<file path="src/rtl/shift_deserializer.sv">
// MSB-first serial-to-parallel receiver with a one-entry valid/ready output
// register; short bursts and output overruns raise one-cycle error pulses.
module shift_deserializer #(
   parameter int TO     = 16,
   parameter int LOG2TO = 4
) (
   input  logic          clk,
   input  logic          reset,
   input  logic          data_i,
   input  logic          valid_i,
   output logic [TO-1:0] data_o,
   output logic          valid_o,
   input  logic          ready_i,
   output logic          err_short_o,
   output logic          err_ovf_o
);

   localparam int CW = LOG2TO + 1;

   typedef enum logic [1:0] {
      IDLE,
      SHIFT,
      DRAIN
   } state_t;

   state_t          state_q;
   logic [TO-1:0]   reg_q;
   logic [CW-1:0]   cnt_q;
   logic [TO-1:0]   data_q;
   logic            valid_q;
   logic            err_short_q;
   logic            err_ovf_q;
   logic [TO-1:0]   word_d;
   logic            last_d;

   assign word_d = {reg_q[TO-2:0], data_i};
   assign last_d = (cnt_q == CW'(TO - 1));

   // Starting in DRAIN keeps a burst already in flight at reset release
   // from being taken as the head of a word.
   always_ff @(posedge clk) begin
      if (reset) begin
         state_q     <= DRAIN;
         reg_q       <= '0;
         cnt_q       <= '0;
         data_q      <= '0;
         valid_q     <= 1'b0;
         err_short_q <= 1'b0;
         err_ovf_q   <= 1'b0;
      end else begin
         err_short_q <= 1'b0;
         err_ovf_q   <= 1'b0;
         if (valid_q && ready_i) begin
            valid_q <= 1'b0;
         end
         unique case (state_q)
            IDLE: begin
               if (valid_i) begin
                  reg_q   <= word_d;
                  cnt_q   <= CW'(1);
                  state_q <= SHIFT;
               end
            end
            SHIFT: begin
               if (valid_i) begin
                  reg_q <= word_d;
                  cnt_q <= cnt_q + CW'(1);
                  if (last_d) begin
                     state_q <= DRAIN;
                     if (!valid_q || ready_i) begin
                        data_q  <= word_d;
                        valid_q <= 1'b1;
                     end else begin
                        err_ovf_q <= 1'b1;
                     end
                  end
               end else begin
                  err_short_q <= 1'b1;
                  cnt_q       <= '0;
                  state_q     <= IDLE;
               end
            end
            DRAIN: begin
               if (!valid_i) begin
                  state_q <= IDLE;
               end
            end
            default: state_q <= DRAIN;
         endcase
      end
   end

   assign data_o      = data_q;
   assign valid_o     = valid_q;
   assign err_short_o = err_short_q;
   assign err_ovf_o   = err_ovf_q;

endmodule

</file>
<file path="config.mk">
export PLATFORM = asap7
export DESIGN_NAME = shift_deserializer
export DESIGN_NICKNAME = d
export VERILOG_FILES = /design/src/rtl/shift_deserializer.sv
export SDC_FILE = /design/constraint.sdc
export NUM_CORES = 1
export LEC_CHECK = 0
export BUFFER_PORTS_ARGS = -buffer_cell BUFx3_ASAP7_75t_R
export CORE_ASPECT_RATIO = 1.25
export CORE_MARGIN = 1
export CORE_UTILIZATION = 30
export CORNER = WC
export CTS_CLUSTER_DIAMETER = 15
export DETAILED_ROUTE_END_ITERATION = 7
export PLACE_DENSITY = 0.46
export SLEW_MARGIN = 20
export SYNTH_ARGS = -nofsm -noshare
export SYNTH_HDL_FRONTEND = slang
export SYNTH_SLANG_ARGS = --single-unit
</file>
<file path="constraint.sdc">
# times in ps, capacitances in fF
create_clock -name clk -period 960 [get_ports clk]
set_input_delay 96 -clock clk [delete_from_list [all_inputs] [get_ports clk]]
set_output_delay 96 -clock clk [all_outputs]
set_load 1 [all_outputs]
</file>
==> results of run 1 <==
[layer usage]
metal	up-vias	wire length (um)	global-route usage [%]
M1	655	-	-
M2	803	161	8.128
M3	59	196	8.337
M4	22	21	1.490
M5	0	14	1.681
M6	0	0	0
M7	-	0	0
[placed cells by master, fill, tap and decap left out]
cell type / instances
OR4x1: 4
BUFx2: 8
OA21x2: 28
XOR2x2: 2
AO221x1: 1
NAND2x1: 20
AOI211x1: 2
BUFx3: 23
BUFx4f: 1
NOR2x1: 8
AND3x1: 3
AO211x2: 1
AND2x2: 1
DFFHQNx1: 41
INVx1: 43
OR2x2: 1
OA211x2: 21
OR3x1: 1
AO21x1: 2
OR5x1: 1
[synthesized netlist by cell type]
cell type  number  area (um^2)
AO211x2         1       0.2333
AO21x1          2       0.1750
DFFHQNx1       41        11.96
AO221x1         1       0.1458
AOI211x1        2       0.3499
OA21x2         28        2.858
OR5x1           1       0.1166
AND2x2          1      0.08748
NAND2x1        20        1.750
AND3x1          3       0.2624
INVx1          43        1.881
OR2x2           1      0.08748
XOR2x2          2       0.3208
BUFx3           6       0.5249
OR3x1           1      0.08748
BUFx6f          1       0.1458
NOR2x1          8       0.6998
OR4x1           4       0.4082
BUFx2          23        1.677
OA211x2        21        2.449
[metrics by stage]
| step | instance area (um^2) | total power [mW] | std cells | util [%] | setup slack, ps |
|---|---|---|---|---|---|
| floorplan | 26.21 | 0.04997 | 210 | - | 557.0 |
| global placement | 28.24 | 0.04992 | 281 | 33.10 | 454.6 |
| detailed placement | 28.24 | 0.04990 | 281 | 33.10 | 450.7 |
| CTS | 28.80 | 0.06741 | 288 | 33.75 | 467.9 |
| global route | 28.80 | 0.06913 | 288 | 33.75 | 449.8 |
| finish | 28.80 | 0.06651 | 288 | 33.75 | 477.0 |
[registers in the layout (all words and copies together) (netlist names)]
register     count
cnt_q            5
state_q          2
valid_o          1
err_ovf_o        1
data_o          16
reg_q           15
err_short_o      1
[worst max path at each step]
stage                     cells past startpoint        from  slack [ps]          to
after floorplan                               6    cnt_q[1]         557  data_o[11]
after global placement                        6     valid_i         455  data_o[12]
after detailed placement                      6     valid_i         451   data_o[2]
after CTS                                     5  state_q[1]         468  data_o[13]
after global routing                          5  state_q[1]         450   data_o[2]
final                                         5  state_q[1]         477   data_o[2]
[cells by family (layout without fill, tap and decap cells)]
family                    after synthesis  in the layout  synth area share, %
xor gates and xnor gates                2              2                1.224
buffers and inverters                  73             75                16.13
and+or+nand+nor                        39             39                13.35
DFF                                    41             41                45.61
AOI/OAI and AO/OA                      55             55                23.69
[final cells by class]
type                    instances  area, um^2
flip-flops and latches         41       11.96
clock buffers                   7      0.5540
repair buffers                 25       2.158
fillers                       439       56.53
multi-input cells              96       10.03
inverters                      43       1.881
well taps                      76       2.216
[worst max-delay path, stage by stage, from the launching register on]
cell and delay, ps:
DFFHQNx1 110, NAND2x1 25, BUFx2 93, OR4x1 96, NOR2x1 76, OA21x2 57
[where the power goes]
| group | switching, mW | total, mW | internal (mW) |
|---|---|---|---|
| logic | 0.00289 | 0.00612 | 0.00297 |
| registers | 0.000905 | 0.0420 | 0.0410 |
| clock network | 0.0119 | 0.0184 | 0.00644 |
==> out/qor.json, run 1 <==
{
  "outcome": "finished, final reports clean",
  "cellPowerDensity_nw_per_um2": 2310,
  "largest_net_degree_at_the_start_of_global_routing": 34,
  "synthesis.nets": 215,
  "fp.dieArea_um2": 129.0,
  "via_density_per_instance": 5.344,
  "first_global_vias": 1508,
  "critical_path.startpoint_type": "flip-flop",
  "timing.hold.worst_path_depth": 2,
  "worst-r2r-cell-count": 5,
  "chipWidth_um": 10.36,
  "cts_max_path_buffers": 2,
  "area_growth_pct": 9.844,
  "num_io_pins": 24,
  "drv_slew": 0,
  "grt_setup_unrepaired": "no",
  "worst_pin_slew_ps": 228.7,
  "grtUsageTotal_pct": 4.029,
  "final_layout_size_suffix_gt1_share_pct": 40.57,
  "cts_inserted_buffers": 5,
  "clk_latency_ps": 79,
  "timing.setup.critical_path_class": "reg2reg",
  "synth_cell_type_count": 20,
  "synth_area_um2": 26.22,
  "crit_fanout": 33,
  "synth-seq-cells": 41,
  "ctsHoldBuffers": 0,
  "holdCritPathClass": "in2reg",
  "yosysSeqAreaShare_pct": 45.61,
  "synthesis.area_per_instance_um2": 0.1248,
  "cts_tree": "built",
  "first_iter_violations": 28,
  "finalHoldViolCount": 0,
  "portBuffers": 23,
  "grt_pass1_wl_um": 670,
  "fp-row-count": 38,
  "cts_setup_buffers": 0,
  "setup_tns_ps": 0,
  "routed_wirelength_um": 393,
  "hold_path_startpoint": "reset",
  "clkTransAtPathRegs_ps": 54,
  "r2r_end": "data_o[2]",
  "post-route-period-util_pct": 50.31,
  "n_antenna_cell": 0,
  "required_ps": 1018,
  "number_of_remaining_drc_errors": 0,
  "dp_hpwl_um": 273.1,
  "vias": 1539,
  "die_height_um": 12.45,
  "power.ir.vdd_worst_v": 0.0004911,
  "detail-route-antenna-nets": 0,
  "crit-reg2reg-launch": "state_q[1]",
  "cts.sinks": 41,
  "design.final.nets": 217,
  "route.detailed.wl_per_inst_um": 1.365,
  "htree_num_levels": 2,
  "setup_viol": 0,
  "start_util_pct": 30.72,
  "worst_hold_slack_ps": 36.92,
  "post_cts_resized": 0,
  "arrival_ps": 541,
  "routabilityCongestion": 0.4982,
  "ys.warnings.count": 1,
  "syn_inst": 210,
  "grt_overflow": 0,
  "timing.final.crit_period_ps": 483.0,
  "drv_cap": 0,
  "fmax_ghz": 2.071,
  "timing.slew.headroom_pct": 28.52,
  "finClkSkew_ps": 7.485,
  "hold-path-endpoint": "valid_o",
  "p_leak_nw": 378.4,
  "critPathCaptureType": "flip-flop",
  "drt_first_pass_iters": 4,
  "root_buffer": "BUFx2",
  "core-area_um2": 85.32,
  "setup_slack_on_the_worst_flop_to_flop_path_ps": 477
}
Note: power is estimated with default switching activity, not from simulation.
==> run 2, diff against run 1 <==
--- a/config.mk
+++ b/config.mk
@@ -5,6 +5,7 @@
 export SDC_FILE = /design/constraint.sdc
 export NUM_CORES = 1
 export LEC_CHECK = 0
+export ABC_AREA = 1
 export BUFFER_PORTS_ARGS = -buffer_cell BUFx3_ASAP7_75t_R
 export CORE_ASPECT_RATIO = 1.25
 export CORE_MARGIN = 1
@@ -12,7 +13,7 @@
 export CORNER = WC
 export CTS_CLUSTER_DIAMETER = 15
 export DETAILED_ROUTE_END_ITERATION = 7
-export PLACE_DENSITY = 0.46
+export PLACE_DENSITY = 0.45
 export SLEW_MARGIN = 20
 export SYNTH_ARGS = -nofsm -noshare
 export SYNTH_HDL_FRONTEND = slang
==> constraint.sdc (replaced) <==
# times in ps, capacitances in fF
create_clock -name clk -period 490 [get_ports clk]
set_input_delay 49 -clock clk [delete_from_list [all_inputs] [get_ports clk]]
set_output_delay 49 -clock clk [all_outputs]
set_load 1 [all_outputs]
==> out/qor.json, run 2 <==
{
  "outcome": "finished, final reports clean",
  "num_io_pins": {"value": 24, "change": "unchanged"},
  "arrival": {"value": 454, "unit": "ps", "change": "-87 ps"},
  "core-area": {"value": 90.98, "unit": "um^2", "change": "+6.6%"},
  "fmax": {"value": 2.542, "unit": "GHz", "change": "+23%"},
  "largest_reg_flops": {"value": 16, "change": "unchanged"},
  "grt_use_m4": {"value": 1.558, "unit": "%", "change": "+0.068 points"},
  "finClkSkew": {"value": 7.987, "unit": "ps", "change": "+0.5023 ps"},
  "timing.setup.critical_path_class": "reg2reg",
  "routed_wirelength": {"value": 450, "unit": "um", "change": "+15%"},
  "worst_path_buffer_plus_inverter_count": {"value": 1, "change": "unchanged"},
  "cts_tree": "built",
  "holdCritPathClass": "in2reg",
  "cts.sinks": {"value": 41, "change": "unchanged"},
  "cellPowerDensity": {"value": 4277, "unit": "nW/um^2", "change": "+85%"},
  "place.detailed.instances": {"value": 301, "change": "+7.1%"},
  "post-route-period-util": {"value": 80.29, "unit": "%", "change": "+30 points"},
  "fin_area": {"value": 32.56, "unit": "um^2", "change": "+13%"},
  "dp_hpwl": {"value": 321.6, "unit": "um", "change": "+18%"},
  "drv_slew": {"value": 0, "change": "unchanged"},
  "via_density_per_instance": {"value": 5.345, "change": "about the same"},
  "drv_cap": {"value": 0, "change": "unchanged"},
  "area.sequential": {"value": 11.96, "unit": "um^2", "change": "unchanged"},
  "synth-main-ff-cell": "DFFHQNx1",
  "die_height": {"value": 12.86, "unit": "um", "change": "+3.3%"},
  "multi_input_area": {"value": 13.30, "unit": "um^2", "change": "+33%"},
  "clk_latency": {"value": 81, "unit": "ps", "change": "+2 ps"},
  "fp.dieArea": {"value": 137.5, "unit": "um^2", "change": "+6.6%"},
  "slowest_delay": {"value": 116, "unit": "ps", "change": "+6 ps"},
  "setup_tns": {"value": 0, "unit": "ps", "change": "unchanged"},
  "most_common_cell_on_crit_path": "NOR2x2",
  "ys.warnings.count": {"value": 1, "change": "unchanged"},
  "worst_pin_slew": {"value": 189.2, "unit": "ps", "change": "-39.49 ps"},
  "synthDominantCellAreaShare": {"value": 42.22, "unit": "%", "change": "-3.4 points"},
  "n_antenna_cell": {"value": 0, "change": "unchanged"},
  "finalHoldViolCount": {"value": 0, "change": "unchanged"},
  "grt_setup_unrepaired": "no",
  "cts_max_path_buffers": {"value": 2, "change": "unchanged"},
  "portBuffers": {"value": 23, "change": "unchanged"},
  "ctsHoldBuffers": {"value": 2, "change": "+2"},
  "area_growth_pct": 14.99,
  "num-fill-cells": {"value": 471, "change": "+7.3%"},
  "syn_inst": {"value": 208, "change": "-0.95%"},
  "setup_viol": {"value": 0, "change": "unchanged"},
  "first_global_vias": {"value": 1646, "change": "+9.2%"},
  "post_cts_resized": {"value": 0, "change": "unchanged"},
  "grt_overflow": {"value": 0, "change": "unchanged"},
  "final_layout_size_suffix_gt1_share": {"value": 35.78, "unit": "%", "change": "-4.8 points"},
  "placed_cell_area": {"value": 31.77, "unit": "um^2", "change": "+12%"},
  "final_cell_count_no_fill": {"value": 310, "change": "+7.6%"},
  "synth_top_area_cell": "DFFHQNx1",
  "yosysSeqAreaShare": {"value": 42.22, "unit": "%", "change": "-3.4 points"},
  "yosys-top-cells-area": "DFFHQNx1 (42%), OA21x2 (12%), NAND3x1 (10%), OAI21x1 (7.4%), AOI21x1 (7.0%)",
  "timing.critical_path.slowest_stage_cell": "DFFHQNx1",
  "yosys-top-cells-count": "DFFHQNx1 (41), INVx1 (41), OA21x2 (34), NAND3x1 (18), OAI21x1 (18)",
  "clkTransAtPathRegs": {"value": 61, "unit": "ps", "change": "+6 ps"},
  "timing.final.crit_period": {"value": 393.4, "unit": "ps", "change": "-89.54 ps"},
  "vias": {"value": 1657, "change": "+7.7%"},
  "cts_setup_buffers": {"value": 0, "change": "unchanged"},
  "root_buffer": "BUFx2",
  "htree_num_levels": {"value": 2, "change": "unchanged"},
  "timing.slew.headroom": {"value": 40.86, "unit": "%", "change": "+12 points"},
  "grtUsageTotal": {"value": 4.377, "unit": "%", "change": "+0.35 points"},
  "cp_top_family": "simple AND/OR/NAND/NOR gates",
  "largest_net_degree_at_the_start_of_global_routing": {"value": 20, "change": "-41%"},
  "p_leak": {"value": 390.3, "unit": "nW", "change": "+3.1%"},
  "drt_first_pass_iters": {"value": 2, "change": "-2"},
  "required": {"value": 550, "unit": "ps", "change": "-467 ps"},
  "power.ir.vdd_worst": {"value": 0.001282, "unit": "V", "change": "+160%"},
  "synth_area": {"value": 28.31, "unit": "um^2", "change": "+8.0%"},
  "synth_cell_type_count": {"value": 23, "change": "+15%"},
  "synthesis.area_per_instance": {"value": 0.1361, "unit": "um^2", "change": "+9.0%"},
  "number_of_remaining_drc_errors": {"value": 0, "change": "unchanged"},
  "layout.core_utilization": {"value": 35.79, "unit": "%", "change": "+2.0 points"},
  "critPathCaptureType": "flip-flop",
  "cts_inserted_buffers": {"value": 5, "change": "unchanged"},
  "design.final.nets": {"value": 237, "change": "+9.2%"},
  "detail-route-antenna-nets": {"value": 0, "change": "unchanged"},
  "crit_fanout": {"value": 19, "change": "-42%"},
  "grt_pass1_wl": {"value": 754, "unit": "um", "change": "+13%"},
  "start_util": {"value": 31.12, "unit": "%", "change": "+0.40 points"},
  "routabilityCongestion": {"value": 0.4902, "change": "-1.6%"},
  "post_place_setup_slack": {"value": 103.5, "unit": "ps", "change": "-347.2 ps"},
  "grtUsagem2": {"value": 9.086, "unit": "%", "change": "+0.96 points"},
  "route.detailed.wl_per_inst": {"value": 1.452, "unit": "um", "change": "+6.4%"},
  "synthesis.nets": {"value": 213, "change": "-0.93%"},
  "chipWidth": {"value": 10.69, "unit": "um", "change": "+3.2%"},
  "synth-seq-cells": {"value": 41, "change": "unchanged"},
  "final.setup.worst_slack": {"value": 96.59, "unit": "ps", "change": "-380.5 ps"},
  "fp-row-count": {"value": 39, "change": "+2.6%"},
  "first_iter_violations": {"value": 12, "change": "-57%"},
  "critical_path.startpoint_type": "flip-flop",
  "global_route.peak_usage_layer": "M2",
  "async_reset_ff_share": {"value": 0, "unit": "%", "change": "unchanged"},
  "cp_cell_sequence": "NAND2x2, NOR2x2, INVx3, NOR2x2, AND3x4",
  "global_route.usage.m3": {"value": 8.859, "unit": "%", "change": "+0.52 points"},
  "mostFrequentLayoutCells": "INVx1 (41), DFFHQNx1 (41), OA21x2 (34), BUFx3 (24)"
}
-- run 2: power breakdown --
group	internal [mW]	switching, mW	total (mW)
registers	0.0812	0.00138	0.0827
logic	0.00695	0.00830	0.0155
clock network	0.0156	0.0253	0.0410
total	0.104	0.0350	0.139
-- run 2: final timing paths --
path              slack [ps]  depth (start not counted)   endpoint        from
setup / recovery          97                          5  err_ovf_o  state_q[1]
hold / removal            22                          4  data_o[5]     ready_i
setup reg to reg          97                          5  err_ovf_o  state_q[1]
hold reg to reg           79                          1   cnt_q[3]    cnt_q[3]
-- run 2: final cells by class --
type | count | share of cell area (%)
clock buffers | 6 | 1.747
clock inverters | 1 | 0.2239
inverters | 43 | 5.911
multi-input cells | 112 | 40.84
flip-flops and latches | 41 | 36.72
well taps | 78 | 6.986
repair buffers | 29 | 7.568
-- run 2: metrics by stage --
stage	hold slack [ps]	total power, mW
2_1_floorplan	63.56	0.09943
3_3_place_gp	81.15	0.1016
3_5_place_dp	81.33	0.1016
4_1_cts	19.88	0.1408
5_1_grt	19.29	0.1443
6_report	22.20	0.1392
-- run 2: logic make-up (layout without fill, tap and decap cells) --
| kind of cell | Yosys count | count (layout) | synth area share [%] |
|---|---|---|---|
| AND/OR/NAND/NOR | 38 | 38 | 18.54 |
| buffers and inverters | 55 | 79 | 10.81 |
| flip-flops | 41 | 41 | 42.22 |
| AO/OA/AOI/OAI | 74 | 74 | 28.42 |
-- run 2: layer usage --
layer | part of all wire [%] | wire, um
M7 | 0 | 0
M6 | 0 | 0
M5 | 4.4 | 20
M4 | 4.2 | 19
M3 | 50 | 225
M2 | 41 | 184
-- run 2: worst register-to-register path, stage delays in order, from the launching register on --
cell and delay [ps]:
DFFHQNx1 116, NAND2x2 39, NOR2x2 34, INVx3 22
NOR2x2 89, AND3x4 75
